## src/rtl/tilelink_n_to_1.sv

```systemverilog
// tilelink_n_to_1: N-master to 1-slave TileLink-UL arbiter/mux.
// A channel: round-robin grant, locked for multi-beat Put bursts, one output register.
// D channel: responses steered back by the master-index bits prepended to source.
module tilelink_n_to_1 #(
  parameter int N     = 2,
  parameter int TL_DW = 32,
  parameter int TL_AW = 32,
  parameter int TL_RS = 4,
  parameter int TL_SZ = 4,
  localparam int MW   = $clog2(N),
  localparam int MB   = TL_DW / 8,
  localparam int SW   = TL_RS + MW
) (
  input  logic                  tilelink_clock_i,
  input  logic                  tilelink_reset_ni,
  // master-side A
  input  logic [N*3-1:0]        master_a_opcode,
  input  logic [N*3-1:0]        master_a_param,
  input  logic [N*TL_SZ-1:0]    master_a_size,
  input  logic [N*TL_RS-1:0]    master_a_source,
  input  logic [N*TL_AW-1:0]    master_a_address,
  input  logic [N*MB-1:0]       master_a_mask,
  input  logic [N*TL_DW-1:0]    master_a_data,
  input  logic [N-1:0]          master_a_corrupt,
  input  logic [N-1:0]          master_a_valid,
  output logic [N-1:0]          master_a_ready,
  // master-side D
  output logic [N*3-1:0]        master_d_opcode,
  output logic [N*2-1:0]        master_d_param,
  output logic [N*TL_SZ-1:0]    master_d_size,
  output logic [N*TL_RS-1:0]    master_d_source,
  output logic [N-1:0]          master_d_denied,
  output logic [N*TL_DW-1:0]    master_d_data,
  output logic [N-1:0]          master_d_corrupt,
  output logic [N-1:0]          master_d_valid,
  input  logic [N-1:0]          master_d_ready,
  // slave-side A
  output logic [2:0]            slave_a_opcode,
  output logic [2:0]            slave_a_param,
  output logic [TL_SZ-1:0]      slave_a_size,
  output logic [SW-1:0]         slave_a_source,
  output logic [TL_AW-1:0]      slave_a_address,
  output logic [MB-1:0]         slave_a_mask,
  output logic [TL_DW-1:0]      slave_a_data,
  output logic                  slave_a_corrupt,
  output logic                  slave_a_valid,
  input  logic                  slave_a_ready,
  // slave-side D
  input  logic [2:0]            slave_d_opcode,
  input  logic [1:0]            slave_d_param,
  input  logic [TL_SZ-1:0]      slave_d_size,
  input  logic [SW-1:0]         slave_d_source,
  input  logic                  slave_d_denied,
  input  logic [TL_DW-1:0]      slave_d_data,
  input  logic                  slave_d_corrupt,
  input  logic                  slave_d_valid,
  output logic                  slave_d_ready
);

  localparam int LOG_MB = $clog2(MB);
  localparam int CW     = 13;  // holds up to 4096-byte bursts at the narrowest bus

  typedef enum logic {IDLE, BURST} state_t;

  state_t          state_reg, state_next;
  logic [MW-1:0]   rr_reg, rr_next;
  logic [MW-1:0]   lock_reg, lock_next;
  logic [CW-1:0]   cnt_reg, cnt_next;

  logic            gnt_found;
  logic [MW-1:0]   gnt_idx;
  logic [MW-1:0]   gnt_inc;
  logic [MW-1:0]   scan_idx;
  logic            a_free;
  logic            fire;
  logic [CW-1:0]   sel_beats;

  // per-master views of the flattened A buses
  logic [2:0]       a_opcode  [N];
  logic [2:0]       a_param   [N];
  logic [TL_SZ-1:0] a_size    [N];
  logic [TL_RS-1:0] a_source  [N];
  logic [TL_AW-1:0] a_address [N];
  logic [MB-1:0]    a_mask    [N];
  logic [TL_DW-1:0] a_data    [N];

  logic [MW-1:0]    d_dest;
  logic [N-1:0]     d_hit;
  logic [N-1:0]     d_free;

  genvar gi;

  generate
    for (gi = 0; gi < N; gi++) begin : g_a_unpack
      assign a_opcode[gi]  = master_a_opcode[gi*3 +: 3];
      assign a_param[gi]   = master_a_param[gi*3 +: 3];
      assign a_size[gi]    = master_a_size[gi*TL_SZ +: TL_SZ];
      assign a_source[gi]  = master_a_source[gi*TL_RS +: TL_RS];
      assign a_address[gi] = master_a_address[gi*TL_AW +: TL_AW];
      assign a_mask[gi]    = master_a_mask[gi*MB +: MB];
      assign a_data[gi]    = master_a_data[gi*TL_DW +: TL_DW];
      assign master_a_ready[gi] = gnt_found & (gnt_idx == MW'(gi)) & a_free;
    end
  endgenerate

  assign a_free  = !slave_a_valid | slave_a_ready;
  assign fire    = gnt_found & master_a_valid[gnt_idx] & a_free;
  assign gnt_inc = (gnt_idx == MW'(N - 1)) ? '0 : gnt_idx + 1'b1;

  // Grant: locked master during a burst, otherwise first valid master from rr pointer
  always_comb begin
    gnt_found = 1'b0;
    gnt_idx   = '0;
    scan_idx  = '0;
    if (state_reg == BURST) begin
      gnt_found = 1'b1;
      gnt_idx   = lock_reg;
    end else begin
      for (int off = 0; off < N; off++) begin
        scan_idx = MW'((int'(rr_reg) + off) % N);
        if (!gnt_found && master_a_valid[scan_idx]) begin
          gnt_found = 1'b1;
          gnt_idx   = scan_idx;
        end
      end
    end
  end

  // Beat count of the granted message: multi-beat only for Put wider than the bus
  always_comb begin
    sel_beats = CW'(1);
    if ((a_opcode[gnt_idx] == 3'd0 || a_opcode[gnt_idx] == 3'd1) &&
        int'(a_size[gnt_idx]) > LOG_MB && int'(a_size[gnt_idx]) <= 12) begin
      sel_beats = CW'(1) << (int'(a_size[gnt_idx]) - LOG_MB);
    end
  end

  // Arbiter state register
  always_ff @(posedge tilelink_clock_i) begin
    if (!tilelink_reset_ni) begin
      state_reg <= IDLE;
      rr_reg    <= '0;
      lock_reg  <= '0;
      cnt_reg   <= '0;
    end else begin
      state_reg <= state_next;
      rr_reg    <= rr_next;
      lock_reg  <= lock_next;
      cnt_reg   <= cnt_next;
    end
  end

  // Arbiter next state: enter BURST on a multi-beat head, leave on its last beat
  always_comb begin
    state_next = state_reg;
    rr_next    = rr_reg;
    lock_next  = lock_reg;
    cnt_next   = cnt_reg;
    case (state_reg)
      IDLE: begin
        if (fire) begin
          if (sel_beats > CW'(1)) begin
            state_next = BURST;
            lock_next  = gnt_idx;
            cnt_next   = sel_beats - CW'(1);
          end else begin
            rr_next = gnt_inc;
          end
        end
      end
      BURST: begin
        if (fire) begin
          cnt_next = cnt_reg - CW'(1);
          if (cnt_reg == CW'(1)) begin
            state_next = IDLE;
            rr_next    = gnt_inc;
          end
        end
      end
      default: state_next = IDLE;
    endcase
  end

  // Slave A valid: set on a fire, cleared once the slave takes the beat
  always_ff @(posedge tilelink_clock_i) begin
    if (!tilelink_reset_ni) begin
      slave_a_valid <= 1'b0;
    end else if (fire) begin
      slave_a_valid <= 1'b1;
    end else if (slave_a_ready) begin
      slave_a_valid <= 1'b0;
    end
  end

  // Slave A payload: captured from the granted master, tagged with its index
  always_ff @(posedge tilelink_clock_i) begin
    if (fire) begin
      slave_a_opcode  <= a_opcode[gnt_idx];
      slave_a_param   <= a_param[gnt_idx];
      slave_a_size    <= a_size[gnt_idx];
      slave_a_source  <= {gnt_idx, a_source[gnt_idx]};
      slave_a_address <= a_address[gnt_idx];
      slave_a_mask    <= a_mask[gnt_idx];
      slave_a_data    <= a_data[gnt_idx];
      slave_a_corrupt <= master_a_corrupt[gnt_idx];
    end
  end

  assign d_dest = slave_d_source[SW-1:TL_RS];
  // An index with no matching master (non-power-of-two N) is accepted and dropped
  assign slave_d_ready = (|d_hit) ? |(d_hit & d_free) : 1'b1;

  generate
    for (gi = 0; gi < N; gi++) begin : g_d
      logic             valid_reg;
      logic [2:0]       opcode_reg;
      logic [1:0]       param_reg;
      logic [TL_SZ-1:0] size_reg;
      logic [TL_RS-1:0] source_reg;
      logic             denied_reg;
      logic [TL_DW-1:0] data_reg;
      logic             corrupt_reg;
      logic             load;

      assign d_hit[gi]  = (d_dest == MW'(gi));
      assign d_free[gi] = !valid_reg | master_d_ready[gi];
      assign load       = slave_d_valid & d_hit[gi] & d_free[gi];

      // Per-master D valid: loaded from the slave, drained by the master
      always_ff @(posedge tilelink_clock_i) begin
        if (!tilelink_reset_ni) begin
          valid_reg <= 1'b0;
        end else if (load) begin
          valid_reg <= 1'b1;
        end else if (master_d_ready[gi]) begin
          valid_reg <= 1'b0;
        end
      end

      // Per-master D payload, master index stripped from source
      always_ff @(posedge tilelink_clock_i) begin
        if (load) begin
          opcode_reg  <= slave_d_opcode;
          param_reg   <= slave_d_param;
          size_reg    <= slave_d_size;
          source_reg  <= slave_d_source[TL_RS-1:0];
          denied_reg  <= slave_d_denied;
          data_reg    <= slave_d_data;
          corrupt_reg <= slave_d_corrupt;
        end
      end

      assign master_d_valid[gi]                   = valid_reg;
      assign master_d_opcode[gi*3 +: 3]           = opcode_reg;
      assign master_d_param[gi*2 +: 2]            = param_reg;
      assign master_d_size[gi*TL_SZ +: TL_SZ]     = size_reg;
      assign master_d_source[gi*TL_RS +: TL_RS]   = source_reg;
      assign master_d_denied[gi]                  = denied_reg;
      assign master_d_data[gi*TL_DW +: TL_DW]     = data_reg;
      assign master_d_corrupt[gi]                 = corrupt_reg;
    end
  endgenerate

endmodule

```

## config.mk

```make
export PLATFORM = asap7
export DESIGN_NAME = tilelink_n_to_1
export DESIGN_NICKNAME = d
export VERILOG_FILES = /design/src/rtl/tilelink_n_to_1.sv
export SDC_FILE = /design/constraint.sdc
export NUM_CORES = 1
export LEC_CHECK = 0
export ABC_AREA = 1
export ABC_CLOCK_PERIOD_IN_PS = 380
export BUFFER_PORTS_ARGS = -buffer_cell BUFx2_ASAP7_75t_R
export CORE_MARGIN = 0.75
export CORE_UTILIZATION = 31
export CORNER = TC
export DETAILED_ROUTE_END_ITERATION = 10
export GPL_TIMING_DRIVEN = 0
export SYNTH_ARGS = -nofsm -noshare
export SYNTH_HDL_FRONTEND = slang
export SYNTH_SLANG_ARGS = --single-unit
```

## constraint.sdc

```tcl
# times in ps, capacitances in fF
create_clock -name tilelink_clock_i -period 380 [get_ports tilelink_clock_i]
set_input_delay 38 -clock tilelink_clock_i [delete_from_list [all_inputs] [get_ports tilelink_clock_i]]
set_output_delay 38 -clock tilelink_clock_i [all_outputs]
set_load 0.5 [all_outputs]
```

[After elaboration in Yosys (flattened, before gate mapping)]
Cells that the tools add are included.
W data, S select, Z words.
Storage, ports and cells
  flip-flop bits (word level): 197
  latch bits: 0
  bits in writable memories: 0
  ROM bits: 0
  input port bits: 222
  output and inout bits: 184
  logic and storage cells: 143
  memories kept: 0
Operators by class
  $add $sub $neg: 5
  multipliers: 0
  divide/modulo/power cells: 0
  magnitude comparators: 7
  equal/unequal tests: 7
  shift operators: 1
  muxes and demuxes: 60
  bitwise gates (word level): 18
  reduce and logical (&&, ||, !) cells: 16
Operator list (number)
  $mux W32: 6
  $mux W13: 4
  $mux W4: 11
  $shl A1 B32 Y13 const A: 1
  $mux W1: 30
  $pmux W13 S2: 1
  $sub A13 B1 Y13 const B: 2
  $mux W3: 6
  $eq A13 B1 Y1 const B: 1
  $gt A13 B1 Y1 const B: 1
  $and A1 B1 Y1: 10
  $lt A1 B2 Y1 const B: 3
  $ne A2 B2 Y1 const B: 3
  $reduce_and A3 Y1: 2
  $reduce_bool A2 Y1: 3
  $sub A4 B2 Y5 const B: 1
  $gt A4 B2 Y1 const B: 1
  $le A4 B4 Y1 const B: 1
  $logic_not A1 Y1: 4
  $ne A2 B1 Y1 const B: 2
  $pmux W1 S2: 2
  $reduce_and A4 Y1: 1
  $eq A3 B1 Y1 const B: 1
  $logic_and A1 B1 Y1: 3
  other kinds (9): 14

[Longest topological paths before layout]
Gate-level depths: netlist (run 1).
  depth in word-level cells: 21
  gate-level depth with buffers: 16

[Worst setup path after synthesis (run 1)]
No wires, ideal clock.
  path kind: register -> register
  from: register state_reg
  to: register cnt_reg[5]
  arrival: 326.8 ps
  path slack: 32.3 ps
  cell stages (with the launch flop): 15
  path buffers: 2
  clock period less this slack: 347.7 ps
  cell sequence: DFFHQNx1 > BUFx6f > AND2x4 > AOI21x1 > NAND2x1 > NAND2x2 > NAND2x2 > INVx2 > NAND2x2 > NAND2x2 > AO21x2 > INVx3 > BUFx12f > AND2x4 > AOI21x1
Between the ends
  word-level cells in the longest chain between the ends: 14
RTL lines
  from (decl): RTL line 65  | state_t state_reg, state_next;
  from (signal assigned): RTL line 146  | state_reg <= state_next;
  branches (longest 14 deep; another with $sub A13 B1 Y13)
  to (signal assigned): RTL line 149  | cnt_reg <= cnt_next;
  to (decl): RTL line 68  | logic [CW-1:0] cnt_reg, cnt_next;
Parallel ways; which one is timed is not known. The select of a mux whose other input is x is not followed.
A chain may end at the register's enable or synchronous reset.

[Worst setup path after layout (run 1)]
Same ends and word-level chain as after synthesis.

==> results of run 1 <==
[power groups by stage]
stage          Combinational (W)  Sequential (W)  Clock, W
2_1_floorplan           0.000372        0.000863         0
3_3_place_gp            0.000580        0.000870         0
3_5_place_dp            0.000581        0.000871         0
4_1_cts                 0.000639        0.000850  0.000506
5_1_grt                 0.000684        0.000856  0.000524
6_report                0.000648        0.000850  0.000499
[cell families (layout without fill, tap and decap cells)]
logic type / Yosys count / count (layout) / share of synthesized area, %
and+or+nand+nor: 348 / 348 / 23.6
DFF: 197 / 197 / 43.1
AOI/OAI and AO/OA: 316 / 316 / 21.7
buffers and inverters: 286 / 1028 / 11.3
xor gates and xnor gates: 3 / 3 / 0.361
[synthesized netlist by cell type (all sizes together)]
cell type,number
AOI21,19
OAI21,10
BUF,68
OA211,1
AND2,90
DFFHQN,197
OR2,1
NAND3,3
AND5,1
OR3,3
OA21,13
AO21,270
NAND2,41
AOI211,2
XOR2,3
INV,218
AND3,7
NOR2,200
AO22,1
AND4,2
[critical path, cell delays in order (launching register included)]
cell and delay (ps):
DFFHQNx1_ASAP7_75t_R 54, BUFx6f_ASAP7_75t_R 25, AND2x4_ASAP7_75t_R 21, AOI21x1_ASAP7_75t_R 18, BUFx6f_ASAP7_75t_R 25, NAND2x1_ASAP7_75t_R 13, NAND2x2_ASAP7_75t_R 23, INVx2_ASAP7_75t_R 18
NAND2x2_ASAP7_75t_R 20, NAND2x2_ASAP7_75t_R 12, NAND2x2_ASAP7_75t_R 18, AO21x2_ASAP7_75t_R 35, INVx3_ASAP7_75t_R 14, BUFx12f_ASAP7_75t_R 22, AND2x4_ASAP7_75t_R 19, AOI21x1_ASAP7_75t_R 10
[final timing paths]
| path | endpoint | slack (ps) | cells past startpoint |
|---|---|---|---|
| worst min-delay path | g_d[0].denied_reg | 5 | 4 |
| worst max register to register | cnt_reg[5] | 12 | 15 |
| worst min register to register | slave_a_opcode[2] | 66 | 2 |
| worst max-delay path | cnt_reg[5] | 12 | 15 |
[cell usage in the layout, fill, tap and decap left out, drive strengths merged, types with 2 or more instances in the layout]
cell,count
AND3,7
INV,225
AOI21,19
XOR2,3
CKINVDC,6
AO21,270
OA21,13
OAI21,10
NAND2,41
BUF,797
AND2,90
AND4,2
AOI211,2
OR3,3
NOR2,200
NAND3,3
DFFHQN,197
[through the flow]
step / power, W / setup slack (ps)
floorplan: 0.00123 / 32.3
global placement: 0.00145 / -0.662
detailed placement: 0.00145 / -2.51
CTS: 0.00200 / 1.39
global route: 0.00206 / -2.51
finish: 0.00200 / 11.7
[layout make-up]
cell class                 instances  area share (%)
timing repair buffer             710            26.4
tap                              152            2.26
sequential                       197            29.2
multi-input combinational        667            31.0
clock buffer                      19            1.97
inverter                         218            4.90
clock inverter                    13            1.38
buffer                            68            2.81
[layer usage]
| layer | GRT usage (%) | vias to the layer above | share of wire, % |
|---|---|---|---|
| M7 | 0 | - | 0 |
| M6 | 0 | 0 | 0 |
| M5 | 3.57 | 0 | 5.5 |
| M4 | 4.01 | 267 | 9.7 |
| M3 | 18.9 | 730 | 46 |
| M2 | 20.1 | 6085 | 38 |
| M1 | - | 4973 | - |
[repair_timing]
| action | 4_1_cts | 5_1_grt |
|---|---|---|
| setup endpoints to repair | 5 | 13 |
| setup buffers | 1 | 7 |
| gates cloned | 0 | 0 |
| pin swaps | 1 | 2 |
| gates resized for setup | 1 | 3 |
| hold endpoints to repair | 181 | 68 |
| hold buffers | 257 | 41 |
==> parameters.txt, run 1 <==
Parameter                              Value

Run status
  Result of the run ... finished, final reports clean

Synthesis
  Synth Net Count ... about 1,400
  Syn Area/Cell ... between 0.1 and 0.15 µm²
  Top cell type by total area after synthesis ... DFFHQNx1_ASAP7_75t_R
  Ranking of synthesized cells by area ... DFFHQNx1_ASAP7_75t_R (43%), AO21x1_ASAP7_75t_R (18%), NOR2x1_ASAP7_75t_R (13%)
  Syn. warnings ... 1
  Sequential share of the synthesized area ... between 40% and 50%
  Mapped Cells ... around 1,200
  Synthesized area ... between 100 and 150 µm²
  #FFs+latches synth ... around 200
  Count of different cell masters after synthesis ... 28
  Portion of synthesized cell area occupied by the leading cell type ... 43.1%

Power and ir drop
  Fraction of power consumed by combinational cells ... 32.5%
  Share of total power in sequential cells ... between 40 and 50%
  Reported net switching power ... 0.000621 W
  Clock power frac ... between 20 and 30%
  Switching share of total power ... 31.1%
  Internal Dissipation ... 0.00138 W
  Leak ... between 150 and 200 nW
  Largest voltage drop on the vdd net ... 4.74 mV
  Cell Pwr Density ... approximately 10,000 nW/µm²

Route
  Total wirelength of the detailed-routed design ... approximately 4000 µm
  Post-DR wirelength/cell ... between 1.5 and 2 µm
  Post-detailed-route DRC marker count ... 0
  Via-per-instance ratio ... between 5 and 6
  DRT antenna net count ... 0
  Total via count in the routed design ... between 10,000 and 15,000
  M2 Wirelength ... 1520 µm
  M4 layer wire length in the routed design ... 385 µm
  Length of the first detailed-routing pass in iterations ... 4
  M3 layer wire length in the routed design ... approximately 1800 µm
  Number of design-rule violations left by the first detailed-router iteration ... about 110

Clock tree
  Maximum buffer depth of the clock tree ... 2
  Clock tree root buffer cell ... BUFx4_ASAP7_75t_R
  Clock Sink Count ... between 150 and 200
  Clock latency on the worst-skew pair ... ~90 ps
  H-Tree Level Count ... 4
  TritonCTS Buffers ... 17
  TritonCTS clock tree ... done
  Clock transition at the register clock pins on the worst setup and hold paths after CTS ... approximately 20 ps

Place
  Cell count after placement ... between 1,500 and 2,000
  Routability congestion estimate from global placement ... ~0.60
  I/O Buffers ... between 400 and 500
  Placed wire-length estimate ... ~3000 µm
  Placed Instance Area ... 167 µm²

Timing
  Sum of negative setup slack ... 0 ps
  Number of max-slew violations in the final report ... 0
  Final Critical Period ... ~370 ps
  Slew of the pin with the lowest slew margin ... roughly 120 ps
  Setup skew after layout ... 6.22 ps
  Crit share post-route ... a little under 100%
  Unrepaired setup endpoints after global routing ... true
  Normalized max-slew margin ... 63.2%
  Minimum hold slack ... just over 5 ps
  Upper clock frequency limit ... approximately 2700 MHz
  Hold violation count in the final report ... 0
  Count of endpoints failing setup in the final report ... 0

Layout
  Combined area of the multi-input logic cells ... approximately 61 µm²
  Share of cells above drive strength 1 ... 49.4%
  Final non-filler cell total ... between 2,000 and 2,500
  # nets final ... between 2,000 and 2,500
  Antenna diode count ... 0
  Syn-to-layout area delta ... 47.3%
  Filler Cells Inserted ... ~2,200
  Utilization after layout ... between 40 and 50%
  Post-route cell area ... 196 µm²
  Largest register FFs ... 64
  Sequential cell area ... approximately 57 µm²

Worst setup path
  Sort of element at the start of the critical path ... register
  Reg-to-Reg Start ... state_reg
  Critical path startpoint ... state_reg
  Largest fanout on the critical path ... 10
  Crit. End Element ... register
  Start-to-end type of the worst setup path ... register to register
  Crit path required time ... ~450 ps
  Critical path arrival ... 443 ps

Global routing
  Total routing usage reported by global routing ... roughly a tenth
  Global-route congestion overflow total ... 0
  Maximum number of pins on one net before global-route repair ... 20
  Global-route wire length before repair ... approximately 6000 µm
  Vias in the first global route ... 11,900

Floorplanning
  Number of rows created at floorplan ... 76
  Initial cell density of the core ... a little under a third
  Chip Height ... approximately 22 µm
  Count of pins on the block boundary ... just over 400
  X dimension of the die ... 22.2 µm
  Die footprint ... just under 500 µm²
  Core area ... 424 µm²

Hold path
  Hold Path Origin ... slave_d_denied
  Tightest Hold Check Type ... input port to register

Flow run
  Maximum Capacitance Violations ... 0
Power figures use the tool's default switching activity.
==> run 2, diff against run 1 <==
- ABC_CLOCK_PERIOD_IN_PS: 380 -> 315
- CORE_MARGIN: 0.75 -> not set
- clock period: 380 -> 315 ps (I/O delays scaled with it)
==> run 2 against run 1 <==
Effect of this change: critical path type unchanged; design area is 6.5% higher; sequential power is 21% higher; setup slack got worse by 43 ps; critical path depth stayed put; cell count increased by 7.4%; clock skew up 0.71 ps; total power rose by 28%; sequential share of layout area is 1.8 points lower; the run now ends with setup timing unresolved.
==> parameters.txt, run 2 (synthesis results as in run 1) <==
Parameter                              Value

Floorplanning
  Number of rows created at floorplan ... 76 (unchanged)
  Core area ... 424 µm² (unchanged)
  Die footprint ... 517 µm² (+4.5%)
  X dimension of the die ... 22.7 µm (+2.2%)
  Chip Height ... 22.7 µm (+2.2%)
  Initial cell density of the core ... 31.4% (unchanged)
  Count of pins on the block boundary ... 406 (unchanged)

Run status
  Violations in the final reports ... setup timing
  Result of the run ... finished, violations left

Power and ir drop
  Clock power frac ... 26.7% (+1.7 points)
  Share of total power in sequential cells ... 40.1% (-2.5 points)
  Cell Pwr Density ... 12,200 nW/µm² (+20%)
  Switching share of total power ... 29.3% (-1.8 points)
  Leak ... 179 nW (+9.3%)
  Largest voltage drop on the vdd net ... 4.84 mV (+2.2%)
  Fraction of power consumed by combinational cells ... 33.3% (+0.8 points)
  Reported net switching power ... 0.000749 W (+21%)
  Internal Dissipation ... 0.00181 W (+32%)

Worst setup path
  Critical path arrival ... 422 ps (-20 ps)
  Crit path required time ... 390 ps (-64 ps)
  Start-to-end type of the worst setup path ... register to register
  Crit. End Element ... register
  Depth of the most critical reg-to-reg path ... 15 (unchanged)
  Reg-to-Reg End ... cnt_reg[5]
  R2R setup slack ... -32 ps (-43 ps)
  Reg-to-Reg Start ... state_reg
  Sort of element at the start of the critical path ... register
  Largest fanout on the critical path ... 7 (-3)

Route
  Via-per-instance ratio ... 5.78 (-2.0%)
  DRT antenna net count ... 0 (unchanged)
  Length of the first detailed-routing pass in iterations ... 4 (unchanged)
  Post-detailed-route DRC marker count ... 0 (unchanged)
  Total wirelength of the detailed-routed design ... 4230 µm (+6.6%)
  Post-DR wirelength/cell ... 1.92 µm (-0.79%)
  Number of design-rule violations left by the first detailed-router iteration ... 164 (+56%)
  Total via count in the routed design ... 12,700 (+5.3%)

Global routing
  Vias in the first global route ... 12,200 (+3.3%)
  Global-route congestion overflow total ... 0 (unchanged)
  M4 routing resource usage after global routing ... 4.69% (+0.67 points)
  M3 track utilization from global routing ... 19.2% (+0.27 points)
  Global-route wire length before repair ... 6210 µm (+3.5%)
  Total routing usage reported by global routing ... 9.64% (+0.12 points)
  M2 capacity usage during global routing ... 19.9% (-0.19 points)
  Maximum number of pins on one net before global-route repair ... 18 (-10%)
  Grt peak-use layer ... M2

Clock tree
  Clock Sink Count ... 197 (unchanged)
  TritonCTS clock tree ... done
  Clock transition at the register clock pins on the worst setup and hold paths after CTS ... 19 ps (about the same)
  Maximum buffer depth of the clock tree ... 2 (unchanged)
  TritonCTS Buffers ... 17 (unchanged)
  Clock latency on the worst-skew pair ... 90 ps (about the same)
  Clock tree root buffer cell ... BUFx4_ASAP7_75t_R
  H-Tree Level Count ... 4 (unchanged)

Timing
  Upper clock frequency limit ... 2890 MHz (+6.3%)
  Setup skew after layout ... 6.92 ps (+0.705 ps)
  Final WS setup ... -31.6 ps (-43.3 ps)
  Normalized max-slew margin ... 65.2% (+2.1 points)
  Hold violation count in the final report ... 0 (unchanged)
  Number of max-slew violations in the final report ... 0 (unchanged)
  Count of endpoints failing setup in the final report ... 17 (+17)
  Unrepaired setup endpoints after global routing ... true
  Final Critical Period ... 347 ps (-21.7 ps)
  Slew of the pin with the lowest slew margin ... 111 ps (-6.58 ps)
  Crit share post-route ... 110% (+13 points)

Layout
  # nets final ... 2,253 (+7.2%)
  Antenna diode count ... 0 (unchanged)
  Post-route cell area ... 209 µm² (+6.5%)
  Filler Cells Inserted ... 2,162 (-1.9%)
  Share of cells above drive strength 1 ... 53.8% (+4.3 points)
  Syn-to-layout area delta ... 56.8%
  Leading cell type in the layout, fill and taps excluded ... BUFx2_ASAP7_75t_R
  Utilization after layout ... 49.3% (+3.0 points)
  Largest register FFs ... 64 (unchanged)
  Top library cells by usage in the layout, fill and taps aside ... BUFx2_ASAP7_75t_R (889), AO21x1_ASAP7_75t_R (269), INVx1_ASAP7_75t_R (210), DFFHQNx1_ASAP7_75t_R (197), NOR2x1_ASAP7_75t_R (195)

Hold path
  Sink of the worst hold path ... slave_a_opcode[2]
  Hold Path Origin ... master_a_opcode[2]
  Tightest Hold Check Type ... input port to register
  Min-Delay Path Depth ... 6 (+2)

Flow run
  Maximum Capacitance Violations ... 0 (unchanged)

Place
  Placed wire-length estimate ... 3090 µm (+1.6%)
  Placed Instance Area ... 167 µm² (about the same)
  Routability congestion estimate from global placement ... 0.577 (-3.7%)
  I/O Buffers ... 404 (unchanged)
-- run 2: cell types whose count changed in the layout (fill, tap and decap cells not counted), moves of 4 or more --
cell	previous run	this run
BUFx2_ASAP7_75t_R	765	889
BUFx4f_ASAP7_75t_R	0	4
BUFx3_ASAP7_75t_R	7	29
NAND2x2_ASAP7_75t_R	9	15
NAND2x1_ASAP7_75t_R	32	26
-- run 2: per-stage QoR --
step	hold WS, ps	setup TNS (ps)	instances	total power, W	worst slack (ps)
2_1_floorplan	39.7	-335	1150	0.00149	-30.0
3_3_place_gp	57.8	-2439	1706	0.00175	-61.3
3_5_place_dp	58.1	-2556	1706	0.00175	-61.3
4_1_cts	-21.2	-829	2103	0.00254	-32.7
5_1_grt	1.88	-614	2196	0.00264	-42.8
6_report	4.93	-430	2196	0.00256	-31.6
-- run 2: per-layer routing --
layer  routed length, µm  up-vias
M1                     -     5277
M2                  1540     6379
M3                  1950      804
M4                   501      228
M5                   226        0
M6                     0        0
M7                     0        -
-- run 2: cell type report --
| type | count | area (µm²) | share of cell area [%] |
|---|---|---|---|
| Timing Repair Buffer | 863 | 63.5 | 30.4 |
| Multi-Input combinational cell | 667 | 61.4 | 29.4 |
| Sequential cell | 197 | 57.4 | 27.5 |
| Inverter | 218 | 9.71 | 4.64 |
| Buffer | 67 | 5.86 | 2.80 |
| Clock buffer | 25 | 5.63 | 2.69 |
| Tap cell | 152 | 4.43 | 2.12 |
| Clock inverter | 7 | 1.15 | 0.551 |
-- run 2: power groups by stage --
stage | Clock (W) | Sequential (W) | Combinational, W
6_report | 0.000683 | 0.00103 | 0.000852
4_1_cts | 0.000693 | 0.00103 | 0.000822
2_1_floorplan | 0 | 0.00104 | 0.000449
3_5_place_dp | 0 | 0.00105 | 0.000703
3_3_place_gp | 0 | 0.00105 | 0.000701
5_1_grt | 0.000713 | 0.00103 | 0.000897
-- run 2: timing repair --
action | 4_1_cts | 5_1_grt
cloned | 1 | 0
setup buffers | 13 | 7
hold endpoints to repair | 185 | 43
pin swaps | 16 | 7
gates resized for setup | 23 | 16
hold buffers | 351 | 87
endpoints found under the setup margin | 99 | 100
-- run 2: how the worst max path moves through the flow --
stage	from	endpoint	slack, ps	depth (start not counted)
after floorplan	state_reg	cnt_reg[2]	-30	14
after global placement	state_reg	cnt_reg[4]	-61	14
after detailed placement	state_reg	cnt_reg[5]	-61	14
after CTS	state_reg	cnt_reg[8]	-33	15
after global routing	state_reg	cnt_reg[3]	-43	14
final	state_reg	cnt_reg[5]	-32	15
-- run 2: worst max-delay path, stage by stage, from the launching register on --
cell,delay [ps]
DFFHQNx1_ASAP7_75t_R,55
BUFx6f_ASAP7_75t_R,22
NOR2x2_ASAP7_75t_R,12
INVx2_ASAP7_75t_R,11
OAI21x1_ASAP7_75t_R,16
BUFx6f_ASAP7_75t_R,26
NAND2x2_ASAP7_75t_R,14
NAND2x2_ASAP7_75t_R,14
NAND2x1_ASAP7_75t_R,20
AOI21x1_ASAP7_75t_R,21
NAND2x2_ASAP7_75t_R,15
AO21x2_ASAP7_75t_R,31
INVx3_ASAP7_75t_R,16
BUFx6f_ASAP7_75t_R,24
AND2x4_ASAP7_75t_R,20
AOI21x1_ASAP7_75t_R,10
==> run 3, diff against run 2 <==
- BUFFER_PORTS_ARGS: -buffer_cell BUFx2_ASAP7_75t_R -> not set
- CORE_MARGIN: not set -> 2.5
- CORE_UTILIZATION: 31 -> 30
- DONT_BUFFER_PORTS: not set -> 1
==> run 3 against run 2 <==
Effect of this change: first-iteration DRC count increased by 73%; cell count fell by 11%; critical endpoint unchanged; sequential cell count unchanged; the flow finishes with violations (hold timing, setup timing); clock power decreased by 3.8%; combinational power fell by 14%; clock-buffer cell count fell by 4.
==> parameters.txt, run 3 (synthesis results as in run 1) <==
Parameter                              Value

Power and ir drop
  Leak ... 160 nW (-10%)
  Fraction of power consumed by combinational cells ... 30.4% (-2.9 points)
  Internal Dissipation ... 0.00165 W (-9.0%)
  Largest voltage drop on the vdd net ... 7.28 mV (+50%)
  Cell Pwr Density ... 12,700 nW/µm² (+3.4%)
  Share of total power in sequential cells ... 42.4% (+2.3 points)
  Switching share of total power ... 31.9% (+2.6 points)
  Reported net switching power ... 0.000772 W (+3.0%)
  Clock power frac ... 27.1% (+0.4 points)

Floorplanning
  Die footprint ... 680 µm² (+32%)
  Chip Height ... 26.1 µm (+15%)
  X dimension of the die ... 26.1 µm (+15%)
  Count of pins on the block boundary ... 406 (unchanged)
  Number of rows created at floorplan ... 77 (+1.3%)
  Core area ... 437 µm² (+2.9%)
  Initial cell density of the core ... 30.5% (-0.89 points)

Timing
  Count of endpoints failing setup in the final report ... 21 (+4)
  Final WS setup ... -37.8 ps (-6.20 ps)
  Number of max-slew violations in the final report ... 0 (unchanged)
  Unrepaired setup endpoints after global routing ... true
  Setup skew after layout ... 5.25 ps (-1.67 ps)
  Final Critical Period ... 353 ps (+6.20 ps)
  Hold violation count in the final report ... 35 (+35)
  Crit share post-route ... 112% (+2.0 points)
  Minimum hold slack ... -6.90 ps (-11.8 ps)
  Sum of negative setup slack ... -549 ps (-119 ps)
  Upper clock frequency limit ... 2830 MHz (-1.8%)
  Slew of the pin with the lowest slew margin ... 116 ps (+4.98 ps)
  Normalized max-slew margin ... 63.7% (-1.6 points)

Worst setup path
  Largest fanout on the critical path ... 7 (unchanged)
  Depth of the most critical reg-to-reg path ... 15 (unchanged)
  R2R setup slack ... -38 ps (-6 ps)
  Reg-to-Reg Start ... state_reg
  Reg-to-Reg End ... cnt_reg[5]
  Crit. End Element ... register
  Cells traversed along the worst timing path ... BUFx6f -> NOR2x2 -> INVx2 -> OAI21x1 -> BUFx6f -> NAND2x2 -> NAND2x2 -> NAND2x1 -> AOI21x1 -> NAND2x2 -> AO21x2 -> INVx3 -> BUFx6f -> AND2x4 -> AOI21x1
  Sort of element at the start of the critical path ... register
  Critical path arrival ... 434 ps (+11 ps)
  Max stage delay on crit path ... 55 ps (about the same)
  Crit path required time ... 396 ps (+5 ps)
  Start-to-end type of the worst setup path ... register to register
  Slowest library cell on the worst path ... DFFHQNx1_ASAP7_75t_R

Clock tree
  TritonCTS clock tree ... done
  Clock transition at the register clock pins on the worst setup and hold paths after CTS ... 21 ps (+3 ps)
  H-Tree Level Count ... 4 (unchanged)
  Clock latency on the worst-skew pair ... 91 ps (about the same)
  Clock tree root buffer cell ... BUFx4_ASAP7_75t_R
  TritonCTS Buffers ... 17 (unchanged)
  Clock Sink Count ... 197 (unchanged)
  Maximum buffer depth of the clock tree ... 2 (unchanged)

Route
  M2 Wirelength ... 1540 µm (about the same)
  Number of design-rule violations left by the first detailed-router iteration ... 283 (+73%)
  M4 layer wire length in the routed design ... 702 µm (+40%)
  Total wirelength of the detailed-routed design ... 5140 µm (+22%)
  M3 layer wire length in the routed design ... 2340 µm (+20%)
  Via-per-instance ratio ... 6.50 (+12%)
  Highest metal layer with signal wires ... M7
  Post-DR wirelength/cell ... 2.64 µm (+37%)
  Total via count in the routed design ... 12,700 (-0.26%)
  Post-detailed-route DRC marker count ... 0 (unchanged)
  DRT antenna net count ... 0 (unchanged)
  Length of the first detailed-routing pass in iterations ... 4 (unchanged)

Hold path
  Min-Delay Path Depth ... 4 (-2)
  Hold Path Origin ... master_a_source[2]
  Tightest Hold Check Type ... input port to register
  Sink of the worst hold path ... slave_a_source[2]

Place
  Placed wire-length estimate ... 3510 µm (+14%)
  I/O Buffers ... 0 (-100%)
  Placed Instance Area ... 138 µm² (-18%)
  Routability congestion estimate from global placement ... 0.567 (-1.9%)

Run status
  Result of the run ... finished, violations left
  Violations in the final reports ... hold timing, setup timing

Layout
  Share of cells above drive strength 1 ... 47.1% (-6.7 points)
  Top library cells by usage in the layout, fill and taps aside ... BUFx2_ASAP7_75t_R (636), AO21x1_ASAP7_75t_R (269), INVx1_ASAP7_75t_R (211), DFFHQNx1_ASAP7_75t_R (197), NOR2x1_ASAP7_75t_R (196)
  Largest register FFs ... 64 (unchanged)
  Leading cell type in the layout, fill and taps excluded ... BUFx2_ASAP7_75t_R
  Antenna diode count ... 0 (unchanged)
  # nets final ... 2,003 (-11%)
  Syn-to-layout area delta ... 43.3%
  Post-route cell area ... 191 µm² (-8.6%)

Global routing
  Global-route wire length before repair ... 6440 µm (+3.7%)
  Maximum number of pins on one net before global-route repair ... 20 (+2)
  Total routing usage reported by global routing ... 7.87% (-1.8 points)
  Global-route congestion overflow total ... 0 (unchanged)
  Vias in the first global route ... 10,500 (-14%)

Flow run
  Maximum Capacitance Violations ... 0 (unchanged)
[run 3: changes by cell type in the layout (fill, tap and decap cells not counted), sizes merged]
| cell | before | now |
|---|---|---|
| BUF | 955 | 701 |
| CKINVDC | 2 | 5 |
| INV | 223 | 224 |
[run 3: repair_timing]
action / in CTS / in global routing
gates cloned: 2 / 0
setup buffers: 14 / 1
hold buffers: 271 / 325
gates resized for setup: 30 / 25
endpoints found under the hold margin: 186 / 99
setup endpoints to repair: 99 / 102
pin swaps: 22 / 7
[run 3: cell type report]
type	count	area [µm²]
buffer	67	6.30
clock buffer	21	4.52
clock inverter	11	2.42
fill	1831	246
inverter	218	9.70
multi-input combinational	667	61.3
sequential	197	57.4
tap	154	4.49
timing repair buffer	613	45.0
[run 3: power by group through the flow]
stage / Sequential, W / Combinational [W] / Clock (W)
after global routing: 0.00103 / 0.000773 / 0.000684
after global placement: 0.00105 / 0.000538 / 0
after CTS: 0.00103 / 0.000653 / 0.000662
after floorplan: 0.00104 / 0.000449 / 0
after detailed placement: 0.00105 / 0.000540 / 0
final: 0.00103 / 0.000736 / 0.000657
[run 3: per-layer routing]
metal	global-route usage (%)	vias to the layer above
M7	0	-
M6	0	2
M5	4.98	2
M4	5.33	350
M3	14.7	1117
M2	14.0	6407
M1	-	4777
[run 3: worst max-delay path by stage]
stage	start	to	slack [ps]	depth (start not counted)
6_report	state_reg	cnt_reg[5]	-38	15
3_3_place_gp	state_reg	cnt_reg[5]	-62	14
4_1_cts	state_reg	cnt_reg[8]	-40	14
3_5_place_dp	state_reg	cnt_reg[4]	-63	14
2_1_floorplan	state_reg	cnt_reg[2]	-30	14
5_1_grt	state_reg	cnt_reg[5]	-49	14
[run 3: per-stage QoR]
stage	setup WS, ps	util [%]	power, W	std cells
floorplan	-30.0	-	0.00149	1150
global placement	-61.6	31.6	0.00159	1304
detailed placement	-63.4	31.6	0.00159	1304
CTS	-39.9	38.2	0.00234	1623
global route	-49.4	43.8	0.00249	1948
finish	-37.8	43.8	0.00242	1948
[run 3: worst max-delay path: cells and delay by family, from the launching register on]
family / cells / cell delay, ps
buf+inv: 5 / 103
simple gates: 6 / 94
compound gates: 4 / 82
flops: 1 / 55
